This design was run with modified .lib files in place of the original ASAP7 PDK's. Gate delays, capacitances and power were changed (see the excerpt below), so these are not the results of the original ASAP7. The PDK's .lef, .gds and wire RC files are unchanged.

[config.mk]
export PLATFORM = asap7
export DESIGN_NAME = ibus_responder_flat
export DESIGN_NICKNAME = d
export VERILOG_FILES = /design/src/rtl/ibus_responder_if.sv /design/src/rtl/ibus_responder.sv /design/src/flat_wrapper.sv
export SDC_FILE = /design/constraint.sdc
export NUM_CORES = 1
export LEC_CHECK = 0
export ABC_AREA = 1
export BC_NLDM_LIB_FILES = /design/modified/asap7sc7p5t_AO_RVT_FF_nldm_211120.lib /design/modified/asap7sc7p5t_INVBUF_RVT_FF_nldm_220122.lib /design/modified/asap7sc7p5t_OA_RVT_FF_nldm_211120.lib /design/modified/asap7sc7p5t_SIMPLE_RVT_FF_nldm_211120.lib /design/modified/asap7sc7p5t_SEQ_RVT_FF_nldm_220123.lib
export BUFFER_PORTS_ARGS = -buffer_cell BUFx2_ASAP7_75t_R
export CORE_AREA = 1 1 20.4 20.6
export CORNER = BC
export DETAILED_ROUTE_END_ITERATION = 16
export DIE_AREA = 0 0 21.4 21.6
export MAX_ROUTING_LAYER = M5
export PLACE_DENSITY = 0.78
export SYNTH_ARGS = -nofsm -noshare
export SYNTH_HDL_FRONTEND = slang
export SYNTH_SLANG_ARGS = --single-unit
[constraint.sdc]
# times in ps, capacitances in fF
create_clock -name clk -period 270 [get_ports clk]
set_input_delay 27 -clock clk [delete_from_list [all_inputs] [get_ports clk]]
set_output_delay 27 -clock clk [all_outputs]
set_load 5 [all_outputs]
[src/rtl/ibus_responder_if.sv]
// rtl/ibus_responder_if.sv - fetch-side and memory-side signal bundle for ibus_responder
interface ibus_responder_if #(
  parameter int FETCH_WIDTH = 2,
  parameter int BLOCK_WORDS = 2
);
  logic                     ireq_valid;
  logic [63:0]              ireq_pc;
  logic                     flush;
  logic [FETCH_WIDTH-1:0]   iresp_valid;
  logic [FETCH_WIDTH*32-1:0] iresp_raw;
  logic                     busy;
  logic                     mreq_valid;
  logic [63:0]              mreq_addr;
  logic                     mreq_ready;
  logic                     mresp_valid;
  logic [32*BLOCK_WORDS-1:0] mresp_data;

  modport slave (
    input  ireq_valid, ireq_pc, flush, mreq_ready, mresp_valid, mresp_data,
    output iresp_valid, iresp_raw, busy, mreq_valid, mreq_addr
  );

  modport master (
    output ireq_valid, ireq_pc, flush, mreq_ready, mresp_valid, mresp_data,
    input  iresp_valid, iresp_raw, busy, mreq_valid, mreq_addr
  );
endinterface

[src/rtl/ibus_responder.sv]
// rtl/ibus_responder.sv - instruction-bus line-buffer responder with single-outstanding miss fill
// Optional feature: define IBUS_FORWARD_EN to forward fill data to fetch in the response cycle.
module ibus_responder #(
  parameter int FETCH_WIDTH = 2,
  parameter int BLOCK_WORDS = 2
) (
  input  logic            clk,
  input  logic            reset,
  ibus_responder_if.slave bus
);
  localparam int OB = $clog2(4 * BLOCK_WORDS);
  localparam int WB = OB - 2;
  localparam int IW = WB + 1;
  localparam int TW = 64 - OB;
  localparam logic [IW-1:0] BW_LIM = IW'(BLOCK_WORDS);

  typedef enum logic [1:0] {IDLE, REQ, WAIT, DRAIN} state_t;

  state_t                       state, state_next;
  logic                         buf_valid, buf_valid_next;
  logic [TW-1:0]                buf_tag, pend_tag, req_tag;
  logic [BLOCK_WORDS-1:0][31:0] buf_data, src_data;
  logic                         hit, fill, load_pend, src_ok;
  logic                         unused_pc_bits;

  assign req_tag        = bus.ireq_pc[63:OB];
  assign hit            = bus.ireq_valid & buf_valid & (req_tag == buf_tag);
  assign bus.busy       = (state != IDLE);
  assign bus.mreq_valid = (state == REQ);
  assign bus.mreq_addr  = (state == REQ) ? {pend_tag, {OB{1'b0}}} : '0;
  assign unused_pc_bits = ^bus.ireq_pc[1:0];

  // Response source: the line buffer, or the arriving fill when forwarding is built in.
  always_comb begin
    src_data = buf_data;
    src_ok   = hit;
`ifdef IBUS_FORWARD_EN
    if (state == WAIT && bus.mresp_valid && !bus.flush && bus.ireq_valid &&
        req_tag == pend_tag) begin
      src_data = bus.mresp_data;
      src_ok   = 1'b1;
    end
`endif
  end

  // Slots stop at the block boundary; they never wrap into the next block.
  always_comb begin
    bus.iresp_valid = '0;
    bus.iresp_raw   = '0;
    for (int i = 0; i < FETCH_WIDTH; i++) begin
      logic [IW-1:0] widx;
      widx = {1'b0, bus.ireq_pc[OB-1:2]} + IW'(i);
      if (src_ok && !bus.flush && widx < BW_LIM) begin
        bus.iresp_valid[i]       = 1'b1;
        bus.iresp_raw[32*i +: 32] = src_data[widx[WB-1:0]];
      end
    end
  end

  always_comb begin
    state_next     = state;
    buf_valid_next = buf_valid;
    fill           = 1'b0;
    load_pend      = 1'b0;
    case (state)
      IDLE: begin
        if (bus.ireq_valid && !hit && !bus.flush) begin
          load_pend  = 1'b1;
          state_next = REQ;
        end
      end
      REQ: begin
        if (bus.flush)           state_next = IDLE;
        else if (bus.mreq_ready) state_next = WAIT;
      end
      WAIT: begin
        if (bus.mresp_valid) begin
          fill           = !bus.flush;
          buf_valid_next = 1'b1;
          state_next     = IDLE;
        end else if (bus.flush) begin
          state_next = DRAIN;
        end
      end
      DRAIN: begin
        if (bus.mresp_valid) state_next = IDLE;
      end
      default: state_next = IDLE;
    endcase
    if (bus.flush) buf_valid_next = 1'b0;
  end

  always_ff @(posedge clk) begin
    if (reset) begin
      state     <= IDLE;
      buf_valid <= 1'b0;
      buf_tag   <= '0;
      pend_tag  <= '0;
      buf_data  <= '0;
    end else begin
      state     <= state_next;
      buf_valid <= buf_valid_next;
      if (load_pend) pend_tag <= req_tag;
      if (fill) begin
        buf_data <= bus.mresp_data;
        buf_tag  <= pend_tag;
      end
    end
  end
endmodule

[src/flat_wrapper.sv]
// flat-port wrapper written by rule: the top's interface ports become plain ports
module ibus_responder_flat 
#(
  parameter int FETCH_WIDTH = 2,
  parameter int BLOCK_WORDS = 2
)
  (clk, reset, bus_ireq_valid, bus_ireq_pc, bus_flush, bus_mreq_ready, bus_mresp_valid, bus_mresp_data, bus_iresp_valid, bus_iresp_raw, bus_busy, bus_mreq_valid, bus_mreq_addr);
  ibus_responder_if #(.FETCH_WIDTH(FETCH_WIDTH), .BLOCK_WORDS(BLOCK_WORDS)) bus_i ();
  input  logic clk;
  input  logic reset;
  input wire logic [$bits(bus_i.ireq_valid)-1:0] bus_ireq_valid;
  input wire logic [$bits(bus_i.ireq_pc)-1:0] bus_ireq_pc;
  input wire logic [$bits(bus_i.flush)-1:0] bus_flush;
  input wire logic [$bits(bus_i.mreq_ready)-1:0] bus_mreq_ready;
  input wire logic [$bits(bus_i.mresp_valid)-1:0] bus_mresp_valid;
  input wire logic [$bits(bus_i.mresp_data)-1:0] bus_mresp_data;
  output wire logic [$bits(bus_i.iresp_valid)-1:0] bus_iresp_valid;
  output wire logic [$bits(bus_i.iresp_raw)-1:0] bus_iresp_raw;
  output wire logic [$bits(bus_i.busy)-1:0] bus_busy;
  output wire logic [$bits(bus_i.mreq_valid)-1:0] bus_mreq_valid;
  output wire logic [$bits(bus_i.mreq_addr)-1:0] bus_mreq_addr;
  assign bus_i.ireq_valid = bus_ireq_valid;
  assign bus_i.ireq_pc = bus_ireq_pc;
  assign bus_i.flush = bus_flush;
  assign bus_i.mreq_ready = bus_mreq_ready;
  assign bus_i.mresp_valid = bus_mresp_valid;
  assign bus_i.mresp_data = bus_mresp_data;
  assign bus_iresp_valid = bus_i.iresp_valid;
  assign bus_iresp_raw = bus_i.iresp_raw;
  assign bus_busy = bus_i.busy;
  assign bus_mreq_valid = bus_i.mreq_valid;
  assign bus_mreq_addr = bus_i.mreq_addr;
  ibus_responder #(.FETCH_WIDTH(FETCH_WIDTH), .BLOCK_WORDS(BLOCK_WORDS)) u_core (.clk(clk), .reset(reset), .bus(bus_i));
endmodule
[asap7_excerpts/config.mk]
# Some lines of asap7/config.mk
# The design's config.mk overrides what is set with ?=.
export DONT_USE_CELLS          = *x1p*_ASAP7* *xp*_ASAP7*
export DONT_USE_CELLS          += SDF* ICG*
export IO_PLACER_H             ?= M4
export IO_PLACER_V             ?= M5
export PLACE_DENSITY ?= 0.60
export MIN_ROUTING_LAYER       ?= M2
export MIN_CLK_ROUTING_LAYER   ?= M4
export MAX_ROUTING_LAYER       ?= M7
[asap7_excerpts/tech.lef]
# Some lines of asap7/lef/asap7_tech_1x_201209.lef
LAYER M1
  TYPE ROUTING ;
  DIRECTION VERTICAL ;
  PITCH 0.036 ;
  WIDTH 0.018 ;
END M1
LAYER M2
  TYPE ROUTING ;
  DIRECTION HORIZONTAL ;
  WIDTH 0.018 ;
  PITCH 0.045 0.036 ;
END M2
LAYER M3
  TYPE ROUTING ;
  DIRECTION VERTICAL ;
  PITCH 0.036 ;
  WIDTH 0.018 ;
END M3
LAYER M4
  TYPE ROUTING ;
  DIRECTION HORIZONTAL ;
  PITCH 0.048 ;
  WIDTH 0.024 ;
END M4
LAYER M5
  TYPE ROUTING ;
  DIRECTION VERTICAL ;
  PITCH 0.048 ;
  WIDTH 0.024 ;
END M5
LAYER M6
  TYPE ROUTING ;
  DIRECTION HORIZONTAL ;
  PITCH 0.064 ;
  WIDTH 0.032 ;
END M6
LAYER M7
  TYPE ROUTING ;
  DIRECTION VERTICAL ;
  PITCH 0.064 ;
  WIDTH 0.032 ;
  TYPE ROUTING ;
  DIRECTION VERTICAL ;
END M7
# Some lines of asap7/lef/asap7sc7p5t_28_R_1x_220121a.lef
SITE asap7sc7p5t
  CLASS CORE ;
  SIZE 0.054 BY 0.270 ;
END asap7sc7p5t
[asap7_excerpts/setRC.tcl]
# Some lines of asap7/setRC.tcl
# kohm/um and fF/um, for estimates until the routed wires are extracted.
set_layer_rc -layer M2 -resistance 4.62311E-02 -capacitance 1.84542E-01
set_layer_rc -layer M3 -resistance 3.63251E-02 -capacitance 1.53955E-01
set_layer_rc -layer M4 -resistance 2.03083E-02 -capacitance 1.89434E-01
set_layer_rc -layer M5 -resistance 1.93005E-02 -capacitance 1.71593E-01
set_layer_rc -layer M6 -resistance 1.18619E-02 -capacitance 1.76146E-01
set_layer_rc -layer M7 -resistance 1.25311E-02 -capacitance 1.47030E-01
set_wire_rc -signal -resistance 3.23151E-02 -capacitance 1.73323E-01
set_wire_rc -clock -resistance 5.13971E-02 -capacitance 1.44549E-01
[asap7_excerpts/modified/cells.lib]
/* modified .lib (not the original values) */
/* An excerpt, not the whole library; the values are the modified ones that the flow read. It holds,
   for a selection of cell families, the type with the most total area after synthesis of run 1. It
   also covers part of the worst setup path after layout of run 1. Delay tables are given for some
   arcs of that path, cut to the rows and columns near its slews and loads. Of an arc's conditions,
   only those that set its delay on the path are kept. The other tables are samples, cut to their
   first index points. All files have the units and conditions of the first. Other cells, attributes
   and tables are omitted. */
/* /design/modified/asap7sc7p5t_AO_RVT_FF_nldm_211120.lib (modified) */
library (asap7sc7p5t_AO_RVT_FF_nldm_211120) {
  delay_model : table_lookup;
  capacitive_load_unit (1,ff);
  leakage_power_unit : "1pW";
  time_unit : "1ps";
  voltage_unit : "1V";
  nom_voltage : 0.77;
  lu_table_template (delay_template_7x7_x1) {
    variable_1 : input_net_transition;
    variable_2 : total_output_net_capacitance;
  }
  cell (AO21x1_ASAP7_75t_R) {
    area : 0.08748;
    leakage_power () {
      value : 63.9718;
    }
    pin (Y) {
      direction : output;
      function : "(A1 * A2) + (B)";
      timing () {
        related_pin : "B";
        timing_sense : positive_unate;
        timing_type : combinational;
        when : "(!A1 * A2)";
        cell_rise (delay_template_7x7_x1) {
          index_1 ("10, 20, 40");
          index_2 ("1.44, 2.88, 5.76");
          values ( \
            "12.9627, 16.6178, 23.7103", \
            "14.9763, 18.6678, 25.7818", \
            "17.6277, 21.311, 28.4542" \
          );
        }
      }
    }
    pin (A1) {
      direction : input;
      capacitance : 0.663409;
      rise_capacitance : 0.663409;
      fall_capacitance : 0.654409;
    }
    pin (A2) {
      direction : input;
      capacitance : 0.678565;
      rise_capacitance : 0.678565;
      fall_capacitance : 0.678381;
    }
    pin (B) {
      direction : input;
      capacitance : 0.678875;
      rise_capacitance : 0.670695;
      fall_capacitance : 0.678875;
    }
  }
}
/* /design/modified/asap7sc7p5t_INVBUF_RVT_FF_nldm_220122.lib (modified) */
library (asap7sc7p5t_INVBUF_RVT_FF_nldm_211120) {
  lu_table_template (delay_template_7x7_x1) {
    variable_1 : input_net_transition;
    variable_2 : total_output_net_capacitance;
  }
  cell (BUFx2_ASAP7_75t_R) {
    area : 0.0729;
    leakage_power () {
      value : 70.4527;
    }
    pin (Y) {
      direction : output;
      function : "A";
    }
    pin (A) {
      direction : input;
      capacitance : 0.559731;
      rise_capacitance : 0.559731;
      fall_capacitance : 0.559405;
    }
  }
  cell (BUFx3_ASAP7_75t_R) {
    area : 0.08748;
    pin (Y) {
      direction : output;
      function : "A";
      timing () {
        related_pin : "A";
        timing_sense : positive_unate;
        timing_type : combinational;
        cell_fall (delay_template_7x7_x1) {
          index_1 ("10, 20");
          index_2 ("2.88, 5.76, 11.52");
          values ( \
            "12.1666, 14.3072, 18.0989", \
            "14.6002, 16.7448, 20.5466" \
          );
        }
      }
    }
    pin (A) {
      direction : input;
      capacitance : 0.672708;
      rise_capacitance : 0.672565;
      fall_capacitance : 0.672708;
    }
  }
  cell (INVx1_ASAP7_75t_R) {
    area : 0.04374;
    leakage_power () {
      value : 21.2005;
    }
    pin (Y) {
      direction : output;
      function : "!A";
      timing () {
        related_pin : "A";
        timing_sense : negative_unate;
        timing_type : combinational;
        cell_rise (delay_template_7x7_x1) {
          index_1 ("5, 10");
          index_2 ("0.72, 1.44");
          values ( \
            "5.45694, 7.53187", \
            "7.00985, 9.29875" \
          );
        }
      }
    }
    pin (A) {
      direction : input;
      capacitance : 0.74525;
      rise_capacitance : 0.745209;
      fall_capacitance : 0.74525;
    }
  }
}
/* /design/modified/asap7sc7p5t_OA_RVT_FF_nldm_211120.lib (modified) */
library (asap7sc7p5t_OA_RVT_FF_nldm_211120) {
  lu_table_template (delay_template_7x7_x1) {
    variable_1 : input_net_transition;
    variable_2 : total_output_net_capacitance;
  }
  cell (OA211x2_ASAP7_75t_R) {
    area : 0.11664;
    leakage_power () {
      value : 104.376;
    }
    pin (Y) {
      direction : output;
      function : "(A1 * B * C) + (A2 * B * C)";
      timing () {
        related_pin : "A1";
        timing_sense : positive_unate;
        timing_type : combinational;
        cell_rise (delay_template_7x7_x1) {
          index_1 ("5, 10");
          index_2 ("1.44, 2.88");
          values ( \
            "16.6487, 19.1294", \
            "17.8697, 20.268" \
          );
        }
      }
    }
    pin (A1) {
      direction : input;
      capacitance : 0.746809;
      rise_capacitance : 0.740562;
      fall_capacitance : 0.746809;
    }
    pin (A2) {
      direction : input;
      capacitance : 0.787178;
      rise_capacitance : 0.786692;
      fall_capacitance : 0.787178;
    }
    pin (B) {
      direction : input;
      capacitance : 0.603083;
      rise_capacitance : 0.603083;
      fall_capacitance : 0.593802;
    }
    pin (C) {
      direction : input;
      capacitance : 0.61722;
      rise_capacitance : 0.61722;
      fall_capacitance : 0.606016;
    }
  }
}
/* /design/modified/asap7sc7p5t_SIMPLE_RVT_FF_nldm_211120.lib (modified) */
library (asap7sc7p5t_SIMPLE_RVT_FF_nldm_250407) {
  lu_table_template (delay_template_7x7) {
    variable_1 : input_net_transition;
    variable_2 : total_output_net_capacitance;
  }
  power_lut_template (power_template_7x7) {
    variable_1 : input_transition_time;
    variable_2 : total_output_net_capacitance;
  }
  cell (AND2x2_ASAP7_75t_R) {
    area : 0.08748;
    pin (Y) {
      direction : output;
      function : "(A * B)";
      timing () {
        related_pin : "B";
        timing_sense : positive_unate;
        timing_type : combinational;
        cell_rise (delay_template_7x7) {
          index_1 ("10, 20");
          index_2 ("1.44, 2.88");
          values ( \
            "14.7268, 17.0273", \
            "17.1801, 19.4793" \
          );
        }
      }
    }
    pin (A) {
      direction : input;
      capacitance : 0.588148;
      rise_capacitance : 0.588148;
      fall_capacitance : 0.576405;
    }
    pin (B) {
      direction : input;
      capacitance : 0.600091;
      rise_capacitance : 0.599185;
      fall_capacitance : 0.600091;
    }
  }
  cell (AND3x1_ASAP7_75t_R) {
    area : 0.08748;
    cell_leakage_power : 30.9515;
    leakage_power () {
      value : 30.9515;
    }
    pin (Y) {
      direction : output;
      function : "(A * B * C)";
    }
    pin (A) {
      direction : input;
      capacitance : 0.679455;
      rise_capacitance : 0.678519;
      fall_capacitance : 0.679455;
    }
    pin (B) {
      direction : input;
      capacitance : 0.636945;
      rise_capacitance : 0.636945;
      fall_capacitance : 0.625327;
    }
    pin (C) {
      direction : input;
      capacitance : 0.671234;
      rise_capacitance : 0.671234;
      fall_capacitance : 0.658817;
    }
  }
  cell (NAND2x1_ASAP7_75t_R) {
    area : 0.08748;
    cell_leakage_power : 50.3857;
    leakage_power () {
      value : 50.3857;
    }
    pin (Y) {
      direction : output;
      function : "(!A) + (!B)";
      internal_power () {
        related_pin : "B";
        rise_power (power_template_7x7) {
          index_1 ("5, 10");
          index_2 ("0.72, 1.44, 2.88");
          values ( \
            "0.349639, 0.382269, 0.412124", \
            "0.318892, 0.347201, 0.380129" \
          );
        }
      }
    }
    pin (A) {
      direction : input;
      capacitance : 1.42425;
      rise_capacitance : 1.42425;
      fall_capacitance : 1.37981;
    }
    pin (B) {
      direction : input;
      capacitance : 1.42633;
      rise_capacitance : 1.4242;
      fall_capacitance : 1.42633;
    }
  }
  cell (NAND2x2_ASAP7_75t_R) {
    area : 0.1458;
    pin (Y) {
      direction : output;
      function : "(!A) + (!B)";
      timing () {
        related_pin : "A";
        timing_sense : negative_unate;
        timing_type : combinational;
        cell_rise (delay_template_7x7) {
          index_1 ("10, 20, 40");
          index_2 ("5.76, 11.52");
          values ( \
            "13.7879, 20.7394", \
            "16.8902, 23.8635", \
            "22.3779, 30.1653" \
          );
        }
      }
    }
    pin (A) {
      direction : input;
      capacitance : 2.7708;
      rise_capacitance : 2.7708;
      fall_capacitance : 2.68777;
    }
    pin (B) {
      direction : input;
      capacitance : 2.93272;
      rise_capacitance : 2.92769;
      fall_capacitance : 2.93272;
    }
  }
  cell (NOR2x1_ASAP7_75t_R) {
    area : 0.08748;
    cell_leakage_power : 42.2031;
    leakage_power () {
      value : 42.2031;
    }
    pin (Y) {
      direction : output;
      function : "(!A * !B)";
      internal_power () {
        related_pin : "B";
        rise_power (power_template_7x7) {
          index_1 ("5, 10");
          index_2 ("0.72, 1.44, 2.88");
          values ( \
            "0.635227, 0.649907, 0.661714", \
            "0.618905, 0.631079, 0.647123" \
          );
        }
      }
    }
    pin (A) {
      direction : input;
      capacitance : 1.12212;
      rise_capacitance : 1.08433;
      fall_capacitance : 1.12212;
    }
    pin (B) {
      direction : input;
      capacitance : 1.13732;
      rise_capacitance : 1.13732;
      fall_capacitance : 1.1353;
    }
  }
  cell (NOR2x2_ASAP7_75t_R) {
    area : 0.1458;
    pin (Y) {
      direction : output;
      function : "(!A * !B)";
      timing () {
        related_pin : "B";
        timing_sense : negative_unate;
        timing_type : combinational;
        cell_fall (delay_template_7x7) {
          index_1 ("20, 40");
          index_2 ("2.88, 5.76");
          values ( \
            "9.82005, 13.3848", \
            "12.4526, 17.113" \
          );
        }
      }
    }
    pin (A) {
      direction : input;
      capacitance : 2.17156;
      rise_capacitance : 2.09994;
      fall_capacitance : 2.17156;
    }
    pin (B) {
      direction : input;
      capacitance : 2.29338;
      rise_capacitance : 2.29338;
      fall_capacitance : 2.28903;
    }
  }
  cell (OR4x1_ASAP7_75t_R) {
    area : 0.10206;
    cell_leakage_power : 55.315;
    leakage_power () {
      value : 55.315;
    }
    pin (Y) {
      direction : output;
      function : "(A) + (B) + (C) + (D)";
      timing () {
        related_pin : "A";
        timing_sense : positive_unate;
        timing_type : combinational;
        cell_rise (delay_template_7x7) {
          index_1 ("5, 10");
          index_2 ("0.72, 1.44, 2.88");
          values ( \
            "8.15597, 9.83996, 12.9982", \
            "9.32132, 11.0073, 14.1748" \
          );
        }
      }
    }
    pin (A) {
      direction : input;
      capacitance : 0.893425;
      rise_capacitance : 0.893425;
      fall_capacitance : 0.891317;
    }
    pin (B) {
      direction : input;
      capacitance : 0.834557;
      rise_capacitance : 0.818916;
      fall_capacitance : 0.834557;
    }
    pin (C) {
      direction : input;
      capacitance : 0.832774;
      rise_capacitance : 0.815546;
      fall_capacitance : 0.832774;
    }
    pin (D) {
      direction : input;
      capacitance : 0.857402;
      rise_capacitance : 0.838671;
      fall_capacitance : 0.857402;
    }
  }
  cell (TIELOx1_ASAP7_75t_R) {
    area : 0.04374;
    cell_leakage_power : 0.770307;
    leakage_power () {
      value : 0.770307;
    }
    pin (L) {
      direction : output;
      function : "0";
    }
  }
  cell (XOR2x2_ASAP7_75t_R) {
    area : 0.16038;
    cell_leakage_power : 96.2092;
    leakage_power () {
      value : 96.2092;
    }
    pin (Y) {
      direction : output;
      function : "(A * !B) + (!A * B)";
      timing () {
        related_pin : "A";
        timing_sense : non_unate;
        timing_type : combinational;
        cell_rise (delay_template_7x7) {
          index_1 ("5, 10, 20");
          index_2 ("1.44, 2.88");
          values ( \
            "20.4197, 22.705", \
            "21.7168, 24.0057", \
            "23.9726, 26.2635" \
          );
        }
      }
    }
    pin (A) {
      direction : input;
      capacitance : 0.946035;
      rise_capacitance : 0.872783;
      fall_capacitance : 0.946035;
    }
    pin (B) {
      direction : input;
      capacitance : 1.02765;
      rise_capacitance : 1.02765;
      fall_capacitance : 1.02144;
    }
  }
}
/* /design/modified/asap7sc7p5t_SEQ_RVT_FF_nldm_220123.lib (modified) */
library (asap7sc7p5t_SEQ_RVT_FF_nldm_220123) {
  lu_table_template (delay_template_7x7) {
    variable_1 : input_net_transition;
    variable_2 : total_output_net_capacitance;
  }
  power_lut_template (passive_power_template_7x1) {
    variable_1 : input_transition_time;
  }
  cell (DFFHQNx1_ASAP7_75t_R) {
    area : 0.2916;
    leakage_power () {
      value : 141.656;
    }
    pin (QN) {
      direction : output;
      function : "IQN";
      timing () {
        related_pin : "CLK";
        timing_sense : non_unate;
        timing_type : rising_edge;
        cell_rise (delay_template_7x7) {
          index_1 ("10, 20");
          index_2 ("1.44, 2.88");
          values ( \
            "32.8264, 37.4614", \
            "35.0412, 39.6701" \
          );
        }
      }
    }
    pin (CLK) {
      direction : input;
      capacitance : 0.715154;
      rise_capacitance : 0.708905;
      fall_capacitance : 0.715154;
      internal_power () {
        when : "(!D * !QN)";
        fall_power (passive_power_template_7x1) {
          index_1 ("5, 10, 20");
          values ( \
            "0.766435, 0.760248, 0.754742" \
          );
        }
      }
    }
    pin (D) {
      direction : input;
      capacitance : 0.851249;
      rise_capacitance : 0.851249;
      fall_capacitance : 0.848381;
    }
    ff (IQN,IQNN) {
      clocked_on : "CLK";
      next_state : "!D";
    }
  }
}
(results with the modified .lib)
; The excerpt's cells in the synthesized netlist of run 1
[synth_cell_usage]
columns = cell_type, count, area_um2
row1 = DFFHQNx1, 189, 55.112
row2 = NOR2x1, 198, 17.321
row3 = NAND2x1, 178, 15.571
row4 = OA211x2, 127, 14.813
row5 = AO21x1, 89, 7.786
row6 = BUFx2, 87, 6.342
row7 = AND3x1, 66, 5.774
row8 = NOR2x2, 32, 4.666
row9 = INVx1, 75, 3.280
row10 = AND2x2, 36, 3.149
row11 = XOR2x2, 10, 1.604
row12 = OR4x1, 11, 1.123
row13 = BUFx3, 7, 0.612
row14 = NAND2x2, 1, 0.146
row15 = TIELOx1, 1, 0.044
row16 = types not in the excerpt (18), 211, 28.810
row17 = total, 1318, 166.154

; Slew, load and delay along the final worst setup path of run 1
; With extracted wires. A load is pins plus wire; the timer also models wire resistance, so a delay can differ from the table's value at that load.
[layout_launch]
path_type = register -> output
launch_clock_arrival_ps = 51.7
[layout_arcs]
columns = cell_type, arc, edges, wire_delay_in_ps, input_transition_ps, fanout, output_load_fF, cell_delay_ps, t_out_ps
row1 = DFFHQNx1, CLK->QN, rise->rise, 0.0, 14.6, 2, 1.53, 34.1, 85.9
row2 = AND2x2, B->Y, rise->rise, 0.1, 15.2, 2, 2.71, 17.7, 103.7
row3 = AO21x1, B->Y, rise->rise, 0.6, 11.7, 1, 1.77, 14.1, 118.4
row4 = NOR3x1, A->Y, rise->fall, 0.2, 13.2, 1, 1.45, 9.2, 127.7
row5 = NAND2x1, A->Y, fall->rise, 0.1, 15.0, 1, 1.34, 11.4, 139.3
row6 = NOR2x1, A->Y, rise->fall, 0.2, 13.1, 1, 1.51, 9.6, 149.0
row7 = NAND2x1, A->Y, fall->rise, 0.2, 11.0, 1, 1.26, 10.1, 159.2
row8 = NOR2x1, A->Y, rise->fall, 0.1, 11.9, 1, 1.49, 9.3, 168.6
row9 = NAND2x1, B->Y, fall->rise, 0.1, 10.6, 1, 3.09, 12.9, 181.5
row10 = NOR2x2, B->Y, rise->fall, 0.7, 22.0, 2, 4.42, 11.7, 194.0
row11 = NAND2x2, A->Y, fall->rise, 0.7, 15.1, 5, 10.91, 20.7, 215.4
row12 = BUFx6f, A->Y, rise->rise, 2.3, 39.6, 8, 19.22, 20.3, 238.0
row13 = NOR2x1, B->Y, rise->fall, 1.0, 20.2, 1, 1.05, 8.5, 247.4
row14 = BUFx3, A->Y, fall->fall, 0.1, 12.6, 1, 5.26, 14.3, 261.8
[layout_capture]
arrival_time_ps = 262.3
required_ps = 243.0
slack_ps = -19.3

(results with the modified .lib)
==> flow_results.org, run 1 <==
** Status
- The run finished, with violations left.
- The checks that failed: setup timing.

** Place
- Quantity of I/O buffers inserted on ports :: 260
- The congestion estimate from routability-driven global placement came to 0.6960.
- Inst Count DP :: 1651
- Post-DP HPWL :: 3149 um

** GRT
- Entering global routing, the biggest net connects 64 pins.
- Global routing consumed, over all layers together, 14.84% of the routing resources.
- Summed over all layers, the global routing overflow is 0.
- The first global-routing pass estimated 6641 um of wire.
- Number of global-route vias before repair :: 12390

** Power
- Switching power summed over all nets :: 1.008 mW
- In this run switching power makes up 33.51% of total power.
- Total Power :: 3.009 mW
- Logic pwr share :: 23.2%
- Leak Pwr :: 119.9 nW
- Portion of total power attributed to sequential cells :: 39.8%
- Clock group share of total power :: 37.1%
- Internal power comes to 2.000 mW.
- The worst-case IR drop observed on VDD is 6.747 mV.
- In this run the power density over the cells is 14120 nW/um2.

** STA
- For this run, the top clock speed supported by timing is 3457 MHz.
- The number of max-slew violations in the final report was 0.
- Minimum setup slack in the final design :: -19.29 ps
- Setup violations remaining at the end of the flow were counted as 65.
- In this run the tightest slew margin relative to its limit is 43.87%.
- The number of failing hold endpoints at the final stage was 0.
- The worst path uses 107.1% of the clock period.
- Final critical path time including I/O delays and setup :: 289.3 ps
- Setup repair after global routing could not meet its margin everywhere.
- Setup skew after layout :: 7.317 ps
- Transition at the pin with the smallest max-transition slack :: 179.6 ps

** Final layout
- After the flow finishes, the layout carries non-filler instances totaling 1922.
- In the layout the commonest cells are 390 x BUFx2_ASAP7_75t_R, 196 x NOR2x1_ASAP7_75t_R, 177 x NAND2x1_ASAP7_75t_R, 171 x DFFHQNx1_ASAP7_75t_R, 127 x OA211x2_ASAP7_75t_R.
- Area added between synthesis and finish :: 28.21%
- The final layout contains 1899 nets.
- Leaving out fill and tap cells, the most frequent cell in the layout is BUFx2_ASAP7_75t_R.
- Ratio of cells with drive above 1 in the final layout :: 47.81%
- The number of antenna diodes in the final layout is 0.

** Die
- Width of the die :: 21.40 um
- Standard cell core area :: 375.8 um2
- From bottom edge to top edge, the die measures 21.60 um.
- Top Ports :: 266
- Initial cell density of the core :: 44.21%
- The floorplan step defined a die boundary enclosing 462.2 um2.
- The initialized floorplan defines 72 standard-cell rows.

** Clock tree
- TritonCTS clock tree :: done
- Clock-pin transition on the worst setup and hold timing paths :: 19 ps
- Maximum number of buffers from clock root to sink :: 2
- TritonCTS buffer count :: 17
- The clock reaches the later pin of the worst-skew pair after 55 ps.
- The cell sitting at the root of the clock tree is a BUFx4_ASAP7_75t_R.
- Number of levels in the clock H-tree :: 4
- Number of clock sinks :: 189

** Critical path
- The worst setup path is launched from a flip-flop.
- Worst path required time :: 243 ps
- Cell at the slowest stage of the critical path :: DFFHQNx1_ASAP7_75t_R
- Critical setup path kind :: flip-flop to primary output
- For the worst setup path, the data arrival time is 262 ps.
- The signal on the critical path passes through AND2x2 -> AO21x1 -> NOR3x1 -> NAND2x1 -> NOR2x1 -> NAND2x1 -> NOR2x1 -> NAND2x1 -> NOR2x2 -> NAND2x2 -> BUFx6f -> NOR2x1 -> BUFx3.
- In this run the worst path has a maximum fanout of 8.
- Largest incremental delay on the critical path :: 34 ps
- STA classifies the critical path endpoint as a primary output.

** Flow run
- Max-cap violations in this run came to 0.

** Logic synthesis
- Cell count after synthesis :: 1318
- Flip-flop and latch count after synthesis :: 189
- Synthesis instantiated 33 different standard cells from the library.
- The most used flip-flop cell after synthesis is DFFHQNx1_ASAP7_75t_R.
- Synthesized area per cell :: 0.1261 um2
- Summing every instance area after synthesis gives 166.2 um2.
- After synthesis, the share of flip-flops with an asynchronous set or reset is 0%.
- For this run, the register share of the synthesized area comes to 33.17%.
- Number of synthesis warnings :: 1

** Route
- Once detail routing completed, the nets flagged for antenna violations numbered 0.
- Detail-routed net length per standard cell :: 2.410 um
- Number of DRC violations after detailed-routing iteration 0 :: 344
- Total via count after detailed routing :: 13830
- In the routed layout, each cell is associated on average with a via count of 7.198.
- Total Wirelength :: 4632 um
- Detailed-router iteration count before antenna repair :: 4
- In the routed design, unresolved DRC markers number 0.

** Worst hold path
- The min-delay analysis places its worst path in the category input port to flip-flop.
final timing paths:
kind	startpoint	to	slack, ps	depth (start not counted)
worst max-delay path	u_core.buf_tag[58]$_SDFFE_PP0P_	bus_iresp_raw[63]	-19	13
worst max register to register	u_core.buf_tag[51]$_SDFFE_PP0P_	u_core.pend_tag[44]$_SDFFE_PP0P_	30	12
worst min register to register	u_core.pend_tag[11]$_SDFFE_PP0P_	u_core.pend_tag[11]$_SDFFE_PP0P_	41	2
worst min-delay path	bus_ireq_pc[20]	u_core.pend_tag[17]$_SDFFE_PP0P_	1	4
area by class of cell:
type	count	area, um2
tap	144	4.199
multi-input combinational	940	97.41
clock buffer	17	3.368
inverter	75	3.353
fill	1707	162.8
sequential	189	55.37
clock inverter	15	2.829
timing repair buffer	539	46.36
tie	3	0.1312
cells by family (layout without fill, tap and decap cells):
kind of cell / count (synthesis) / in the layout / synth area share [%]
other: 1 / 3 / 0.02633
AO/OA/AOI/OAI: 325 / 325 / 21.10
XOR/XNOR: 16 / 16 / 1.553
buffers and inverters: 188 / 646 / 8.389
flip-flops: 189 / 189 / 33.17
AND/OR/NAND/NOR: 599 / 599 / 35.76
per-stage QoR:
stage / TNS, ps / instance area (um2) / setup slack [ps] / util [%] / hold slack, ps
2_1_floorplan: 0 / 166.2 / 53.87 / - / 34.11
3_3_place_gp: 0 / 183.2 / 33.48 / 48.75 / 40.25
3_5_place_dp: 0 / 183.2 / 33.72 / 48.75 / 40.59
4_1_cts: -670.5 / 208.4 / -14.29 / 55.44 / 0.05513
5_1_grt: -1267 / 213.0 / -26.10 / 56.68 / 0.1877
6_report: -814.9 / 213.0 / -19.29 / 56.68 / 1.149
sequential cells by signal (all words and copies together) (netlist names):
signal	cells
u_core.buf_tag	61
u_core.pend_tag	61
u_core.buf_valid	1
u_core.state	2
u_core.buf_data	64
worst max-delay path, delay by kind of cell, from the launching register on:
kind | cells | cell delay, ps
compound gates | 1 | 14
buf+inv | 2 | 35
flops | 1 | 34
simple gates | 10 | 121
Yosys cell counts (7+ instances only):
library cell,n,area share [%]
BUFx12f_ASAP7_75t_R,9,1.4
OR4x1_ASAP7_75t_R,11,0.68
NAND2x1_ASAP7_75t_R,178,9.4
BUFx2_ASAP7_75t_R,87,3.8
INVx1_ASAP7_75t_R,75,2.0
OA211x2_ASAP7_75t_R,127,8.9
NAND3x1_ASAP7_75t_R,61,5.9
AO21x1_ASAP7_75t_R,89,4.7
AND2x2_ASAP7_75t_R,36,1.9
BUFx3_ASAP7_75t_R,7,0.37
AND3x1_ASAP7_75t_R,66,3.5
NOR2x1_ASAP7_75t_R,198,10
NOR2x2_ASAP7_75t_R,32,2.8
DFFHQNx1_ASAP7_75t_R,189,33
AOI21x1_ASAP7_75t_R,62,4.4
XOR2x2_ASAP7_75t_R,10,0.97
OA21x2_ASAP7_75t_R,36,2.2
power by group through the flow:
stage,clock [mW],combinational (mW),sequential (mW)
floorplan,0,0.501,1.23
global placement,0,0.601,1.23
detailed placement,0,0.605,1.23
CTS,1.11,0.680,1.20
global route,1.15,0.717,1.20
finish,1.12,0.697,1.20
timing repair:
| action | CTS | global route |
|---|---|---|
| pin swaps | 4 | 11 |
| hold buffers | 175 | 21 |
| setup buffers | 27 | 11 |
| hold endpoints to repair | 125 | 21 |
| resized for setup | 156 | 66 |
| cloned | 3 | 3 |
| setup endpoints to repair | 66 | 66 |
per-layer routing:
layer  up-vias  GRT usage (%)  wire length [um]
M2        7403          25.00              1596
M6           0              -                 0
M4         156          3.439               529
M1        5285              -                 -
M3         990          23.79              2343
M7           -              -                 0
M5           0          3.089               163
Note: power is estimated with default switching activity, not from simulation.
==> run 2, diff against run 1 <==
- RECOVER_POWER: default -> 50
(results with the modified .lib)
==> run 2 against run 1 <==
Against the previous run:
- critical path depth unchanged
- fmax increased by 0.16%
- global-route usage unchanged
- sequential power about the same
- highest routed layer unchanged
- the run still ends with setup timing unresolved
- sequential share of layout area about the same
- setup slack improved by 0.46 ps
- clock-buffer cell count unchanged
- largest power group unchanged
- flip-flop and latch count unchanged
==> flow_results.org, run 2 (synthesis results as in run 1) <==
** Status
- The run finished, with violations left.
- The checks that failed: setup timing.

** Final layout
- The total inserted antenna cells is 0 (unchanged).
- Utilization after layout :: 56.58% (-0.10 points)
- Leading cell type in the layout, fill and taps excluded :: BUFx2_ASAP7_75t_R
- The number of nets in the layout is 1899 (unchanged).
- Final cell area excluding filler cells :: 212.6 um2 (-0.18%)
- Ratio of cells with drive above 1 in the final layout :: 47.81% (unchanged)
- Area added between synthesis and finish :: 27.98%
- Largest registers :: u_core.buf_data (64), u_core.buf_tag (61), u_core.pend_tag (61)
- The flip-flop count of the largest register, all copies and words added is 64 (unchanged).
- u_core.buf_data holds more flip-flops than any other register.
- Commonest cells after routing, fill and taps aside :: 400 x BUFx2_ASAP7_75t_R, 196 x NOR2x1_ASAP7_75t_R, 177 x NAND2x1_ASAP7_75t_R, 171 x DFFHQNx1_ASAP7_75t_R, 127 x OA211x2_ASAP7_75t_R

** Power
- P per Cell Area :: 14150 nW/um2 (+0.17%)
- Max rail drop VDD :: 7.173 mV (+6.3%)
- The static leakage was 119.0 nW (-0.77%).

** Die
- Std cell rows :: 72 (unchanged)
- Die height :: 21.60 um (unchanged)
- Standard cell core area :: 375.8 um2 (unchanged)
- Die outline area :: 462.2 um2 (unchanged)
- Top Ports :: 266 (unchanged)
- The starting density of the core was 44.21% (unchanged).
- Width of the die :: 21.40 um (unchanged)

** GRT
- The pin count of the biggest net entering global routing is 64 (unchanged).
- The number of global-route vias before repair was 12390 (unchanged).
- The global-route usage over all layers is 14.84% (unchanged).
- The remaining global-route overflow came to 0 (unchanged).
- The global-route wire length before repair is 6641 um (unchanged).

** STA
- The time the worst path needs with I/O delays and setup came to 288.8 ps (-0.4552 ps).
- Setup repair after global routing missed its margin :: yes
- The transition time at the pin with the least slew margin was 219.3 ps (+39.68 ps).
- Final max-slew violation count :: 0 (unchanged)
- Hold Violations, Final :: 0 (unchanged)
- Setup skew after layout :: 6.483 ps (-0.8337 ps)
- The final worst setup slack is -18.83 ps (+0.4552 ps).
- The total of endpoints with negative setup slack in the final report came to 65 (unchanged).
- The final cycle utilization of the critical path is 107.0% (-0.17 points).
- The tightest slew margin relative to the limit was 31.47% (-12 points).
- The highest clock rate is 3462 MHz (+0.16%).

** Place
- The post-placement setup slack came to 33.72 ps (unchanged).
- Final GP Congestion :: 0.6960 (unchanged)
- The standard cell area after detailed placement came to 183.2 um2 (unchanged).
- Post-DP HPWL :: 3149 um (unchanged)
- The count of port buffers added during placement is 260 (unchanged).

** Clock tree
- The clock tree buffer depth was 2 (unchanged).
- TritonCTS built the clock tree.
- CTS Root Cell :: BUFx4_ASAP7_75t_R
- The number of clock sinks was 189 (unchanged).
- The source-to-sink clock delay at the later pin of the worst-skew pair came to 53 ps (about the same).
- Clock-pin transition on the worst setup and hold timing paths :: 19 ps (about the same)
- TritonCTS buffer count :: 17 (unchanged)
- The level count of the clock H-tree was 4 (unchanged).

** Route
- The first-iteration detailed-routing DRC count is 306 (-11%).
- Detail-routed net length per standard cell :: 2.407 um (-0.11%)
- The final antenna-violating net count is 0 (unchanged).
- Detailed-router iteration count before antenna repair :: 4 (unchanged)
- Total via count after detailed routing :: 13760 (-0.53%)
- Number of DRC violations after detailed routing :: 0 (unchanged)
- Post-detailed-route via-to-cell ratio :: 7.159 (-0.53%)
- The total wire length is 4627 um (-0.11%).

** Critical path
- Worst path required time :: 243 ps (about the same)
- Maximum fanout encountered on the critical timing path :: 8 (unchanged)
- The worst setup path is launched from a flip-flop.
- Critical setup path kind :: flip-flop to primary output
- The worst setup path is captured at a primary output.
- Worst EP arrival :: 262 ps (about the same)

** Worst hold path
- Hold Path Class :: input port to flip-flop

** Flow run
- Max-cap violations :: 0 (unchanged)
run 2: changes by cell type in the layout (fill, tap and decap cells not counted):
cell	before	now
BUFx3_ASAP7_75t_R	69	63
BUFx2_ASAP7_75t_R	390	400
BUFx6f_ASAP7_75t_R	68	64
run 2: where the power goes:
part | total, mW | leakage (nW) | switching [mW] | internal (mW)
clock | 1.11 | 3.65 | 0.588 | 0.527
sequential | 1.20 | 30.0 | 0.0297 | 1.17
combinational | 0.697 | 85.3 | 0.390 | 0.308
run 2: per-layer routing:
metal,wire length (um),part of all wire (%),vias up,GRT usage (%)
M5,165,3.6,0,3.089
M7,0,0,-,-
M2,1602,35,7357,25.00
M3,2337,51,965,23.79
M6,0,0,0,-
M1,-,-,5285,-
M4,522,11,153,3.439
run 2: layout make-up:
cell class                      count  area [um2]
Inverter                           75       3.353
Timing Repair Buffer              539       45.99
Clock inverter                     15       2.829
Multi-Input combinational cell    940       97.41
Fill cell                        1713       163.2
Tap cell                          144       4.199
Clock buffer                       17       3.368
Tie cell                            3      0.1312
Sequential cell                   189       55.37
run 2: timing repair:
action	4_1_cts	5_1_grt
setup buffers	27	11
endpoints found under the setup margin	66	66
resized for setup	156	66
cloned	3	3
hold buffers	175	21
hold endpoints to repair	125	21
pin swaps	4	11
run 2: critical path: stages, from the launching register on:
cell                  delay, ps
DFFHQNx1_ASAP7_75t_R         34
AND2x2_ASAP7_75t_R           18
AO21x1_ASAP7_75t_R           14
NOR3x1_ASAP7_75t_R            9
NAND2x1_ASAP7_75t_R          11
NOR2x1_ASAP7_75t_R            9
NAND2x1_ASAP7_75t_R          10
NOR2x1_ASAP7_75t_R            9
NAND2x1_ASAP7_75t_R          13
NOR2x2_ASAP7_75t_R           12
NAND2x2_ASAP7_75t_R          21
BUFx6f_ASAP7_75t_R           20
NOR2x1_ASAP7_75t_R            9
BUFx3_ASAP7_75t_R            14
run 2: path summary, 6_finish.rpt:
kind / startpoint / end / slack (ps) / depth (start not counted)
hold / removal: bus_ireq_pc[13] / u_core.pend_tag[10]$_SDFFE_PP0P_ / 1 / 4
setup / recovery: u_core.buf_tag[58]$_SDFFE_PP0P_ / bus_iresp_raw[63] / -19 / 13
setup reg to reg: u_core.state[1]$_SDFFE_PP0P_ / u_core.buf_data[25]$_SDFFE_PP0P_ / 13 / 7
hold reg to reg: u_core.pend_tag[11]$_SDFFE_PP0P_ / u_core.pend_tag[11]$_SDFFE_PP0P_ / 41 / 2
run 2: stage by stage:
| step | instances | hold slack (ps) | TNS (ps) | power [mW] |
|---|---|---|---|---|
| 3_5_place_dp | 1651 | 40.59 | 0 | 1.840 |
| 5_1_grt | 1922 | 0.1877 | -1267 | 3.061 |
| 6_report | 1922 | 1.288 | -759.4 | 3.008 |
| 3_3_place_gp | 1651 | 40.25 | 0 | 1.835 |
| 2_1_floorplan | 1320 | 34.11 | 0 | 1.730 |
| 4_1_cts | 1888 | 0.05513 | -670.5 | 2.993 |
==> run 3, diff against run 2 <==
- CORE_AREA: 1 1 20.4 20.6 -> 1 1 18.3 22.8
- DIE_AREA: 0 0 21.4 21.6 -> 0 0 19.3 23.8
- RECOVER_POWER: 50 -> default
(results with the modified .lib)
==> run 3 against run 2 <==
Against the previous run:
- the flow still finishes with violations (setup timing)
- flip-flop and latch count is the same
- register-to-register slack gained 5 ps
- cell count shrank 1.8%
- design area grew 0.48%
- critical path type unchanged
==> flow_results.org, run 3 (synthesis results as in run 1) <==
** Final layout
- The library cell used most frequently in the layout, excluding fill and tap cells, is BUFx2_ASAP7_75t_R.
- Commonest cells after routing, fill and taps aside :: 323 x BUFx2_ASAP7_75t_R, 192 x NOR2x1_ASAP7_75t_R, 177 x NAND2x1_ASAP7_75t_R, 171 x DFFHQNx1_ASAP7_75t_R, 127 x OA211x2_ASAP7_75t_R
- The number of nets in the layout is 1849 (-2.6%).
- Antenna Diode Count :: 0 (unchanged)
- The fraction of the core area covered by cells at the end of the flow came to 57.43% (+0.84 points).
- Flip-flop count of the largest register, all copies and words added :: 64 (unchanged)
- More flip-flops sit in one register than any other, and that register is u_core.buf_data.
- The area growth from synthesis to layout is 28.60%.
- The multi-input logic area was 97.70 um2 (+0.30%).
- Ratio of cells with drive above 1 in the final layout :: 46.47% (-1.3 points)
- Total area of sequential cells :: 55.37 um2 (unchanged)
- The final-layout fill cell count came to 1753 (+2.3%).
- The largest registers in the layout are u_core.buf_data (64), u_core.buf_tag (61), u_core.pend_tag (61).
- Post-route insts no fill :: 1888 (-1.8%)

** GRT
- The global-route M4 utilization came to 3.557% (+0.12 points).
- The global-route M2 utilization came to 23.38% (-1.6 points).
- The global-route usage over all layers came to 15.28% (+0.44 points).
- The M3 usage in global routing is 25.88% (+2.1 points).
- Number of global-route vias before repair :: 12620 (+1.9%)
- The pin count of the biggest net entering global routing is 64 (unchanged).
- Global-route wire length before repair :: 6719 um (+1.2%)
- M3 is the most crowded layer.
- Overflow left after global routing :: 0 (unchanged)

** Power
- Clock group share of total power :: 41.8% (+4.8 points)
- The share of total power consumed by net switching is 30.78% (-2.7 points).
- The proportion of power drawn by combinational gates came to 21.0% (-2.2 points).
- The static leakage was 124.5 nW (+4.6%).
- The design internal power is 2.238 mW (+12%).
- The total power per unit cell area was 15130 nW/um2 (+7.0%).
- The worst vdd rail ir drop is 7.757 mV (+8.1%).
- Portion of total power attributed to sequential cells :: 37.1% (-2.7 points)
- Switching power summed over all nets :: 0.9954 mW (-1.2%)

** STA
- Final max-slew violation count :: 0 (unchanged)
- The time the worst path needs with I/O delays and setup was 281.8 ps (-6.985 ps).
- The highest clock rate came to 3548 MHz (+2.5%).
- The final cycle utilization of the critical path was 104.4% (-2.6 points).
- The final worst setup slack was -11.85 ps (+6.985 ps).
- The tightest slew margin relative to the limit is 42.71% (+11 points).
- Setup repair after global routing could not meet its margin everywhere.
- The total of endpoints with negative setup slack in the final report is 65 (unchanged).
- Hold Violations, Final :: 0 (unchanged)
- Transition at the pin with the smallest max-transition slack :: 183.3 ps (-35.96 ps)
- Setup skew after layout :: 14.92 ps (+8.437 ps)

** Critical path
- The worst register-to-register path begins at u_core.buf_tag[5]$_SDFFE_PP0P_.
- The critical path in this run is classified as flip-flop to primary output.
- Cell-by-cell listing of the critical path :: AND2x2 -> NOR2x1 -> NAND2x1 -> OR3x1 -> NOR2x1 -> NAND2x1 -> NOR2x1 -> NAND2x1 -> NOR2x2 -> NAND2x2 -> BUFx6f -> BUFx12f -> NOR2x2 -> BUFx6f
- Critical path buffer and inverter count :: 3 (+1)
- Worst EP arrival :: 255 ps (-7 ps)
- Endpoint class of the critical path :: primary output
- Cell at the slowest stage of the critical path :: DFFHQNx1_ASAP7_75t_R
- Worst path required time :: 243 ps (about the same)
- STA classifies the critical path startpoint as a flip-flop.
- Maximum fanout encountered on the critical timing path :: 5 (-3)
- Largest incremental delay on the critical path :: 37 ps (+3 ps)
- The path depth of the worst reg2reg path is 13 (+6).
- The worst reg-to-reg setup slack is 17 ps (+5 ps).
- Critical R2R Capture :: u_core.pend_tag[46]$_SDFFE_PP0P_
- Top cell family by delay on the critical path :: simple AND/OR/NAND/NOR gates

** Worst hold path
- The instance count along the most critical hold path came to 3 (-1).
- Critical hold path startpoint :: bus_ireq_pc[48]
- The tightest min-delay check is of the input port to flip-flop type.
- Hold endpoint :: u_core.pend_tag[45]$_SDFFE_PP0P_

** Place
- Quantity of I/O buffers inserted on ports :: 260 (unchanged)
- The weighted congestion at the end of routability-driven global placement was 0.7870 (+13%).
- The detailed-placement wirelength estimate is 3243 um (+3.0%).
- The number of cells in the design after placement came to 1672 (+1.3%).

** Route
- The total number of vias came to 13550 (-1.6%).
- The total wire length was 4527 um (-2.2%).
- Number of DRC violations after detailed-routing iteration 0 :: 262 (-14%)
- Number of DRC violations after detailed routing :: 0 (unchanged)
- The first-pass iteration count of the detailed router was 5 (+1).
- Number of antenna-violating nets in the routed design :: 0 (unchanged)
- The detail-routed net length per standard cell was 2.398 um (-0.40%).
- Post-detailed-route via-to-cell ratio :: 7.174 (+0.21%)

** Clock tree
- The number of clock sinks is 189 (unchanged).
- The source-to-sink clock delay at the later pin of the worst-skew pair came to 56 ps (+3 ps).
- TritonCTS built the clock tree.
- Clock-pin transition on the worst setup and hold timing paths :: 13 ps (-6 ps)
- CTS Root Cell :: BUFx8_ASAP7_75t_R
- Maximum number of buffers from clock root to sink :: 2 (unchanged)
- TritonCTS buffer count :: 17 (unchanged)
- Number of levels in the clock H-tree :: 4 (unchanged)

** Flow run
- The max capacitance violation total was 0 (unchanged).

** Status
- The final reports fail on setup timing.
- Status :: complete, but fails checks

** Die
- Top Ports :: 266 (unchanged)
- The starting density of the core came to 44.66% (+0.44 points).
- Standard cell core area :: 372.1 um2 (-0.99%)
- Die outline area :: 459.3 um2 (-0.63%)
- Die height :: 23.80 um (+10%)
- Width of the die :: 19.30 um (-9.8%)
- The number of placement rows is 80 (+11%).
==> run 3: power groups by stage <==
stage,Sequential [mW],Clock [mW],Combinational [mW]
after floorplan,1.23,0,0.501
after global placement,1.23,0,0.609
after detailed placement,1.23,0,0.613
after CTS,1.20,1.36,0.670
after global routing,1.20,1.40,0.700
final,1.20,1.35,0.681
==> run 3: how the worst max path moves through the flow <==
| stage | startpoint | endpoint | slack (ps) | cells past startpoint |
|---|---|---|---|---|
| floorplan | u_core.buf_tag[58]$_SDFFE_PP0P_ | bus_iresp_raw[33] | 54 | 12 |
| global placement | u_core.buf_tag[40]$_SDFFE_PP0P_ | bus_iresp_raw[29] | 31 | 11 |
| detailed placement | bus_ireq_pc[10] | bus_iresp_raw[39] | 30 | 14 |
| CTS | u_core.buf_tag[7]$_SDFFE_PP0P_ | bus_iresp_raw[41] | -8 | 14 |
| global route | u_core.buf_tag[17]$_SDFFE_PP0P_ | bus_iresp_raw[44] | -19 | 14 |
| finish | u_core.buf_tag[30]$_SDFFE_PP0P_ | bus_iresp_raw[44] | -12 | 14 |
==> run 3: per-layer routing <==
layer	up-vias	routed length, um
M4	177	472
M5	0	209
M1	5186	-
M7	-	0
M3	900	2365
M6	0	0
M2	7282	1480
==> run 3: worst min-delay path: cells and delay by family <==
family / cells / cell delay, ps
buffers and inverters: 1 / 11
and+or+nand+nor: 1 / 10
AOI/OAI and AO/OA: 1 / 8
==> run 3: stage by stage <==
stage	cell area [um2]	setup TNS [ps]	worst slack, ps	power [mW]	hold WS, ps
after floorplan	166.2	0	53.87	1.730	34.11
final	213.7	-573.3	-11.85	3.234	0.9678
after global placement	184.2	0	30.81	1.842	40.34
after global routing	213.7	-1023	-19.28	3.296	0.1594
after CTS	211.2	-335.6	-7.510	3.232	0.04821
after detailed placement	184.2	0	29.90	1.848	40.59
==> run 3: what timing repair did <==
action / in CTS / in global routing
gates resized for setup: 242 / 18
hold buffers: 120 / 9
setup buffers: 36 / 12
endpoints found under the hold margin: 105 / 9
cloned: 6 / 1
endpoints found under the setup margin: 66 / 66
pin swaps: 19 / 11
==> run 3: cell type report <==
class / instances / share of cell area [%]
Inverter: 75 / 1.563
Multi-Input combinational cell: 940 / 45.72
Sequential cell: 189 / 25.92
Timing Repair Buffer: 489 / 21.00
Tie cell: 3 / 0.06141
Clock buffer: 17 / 2.484
Clock inverter: 15 / 1.071
Tap cell: 160 / 2.184
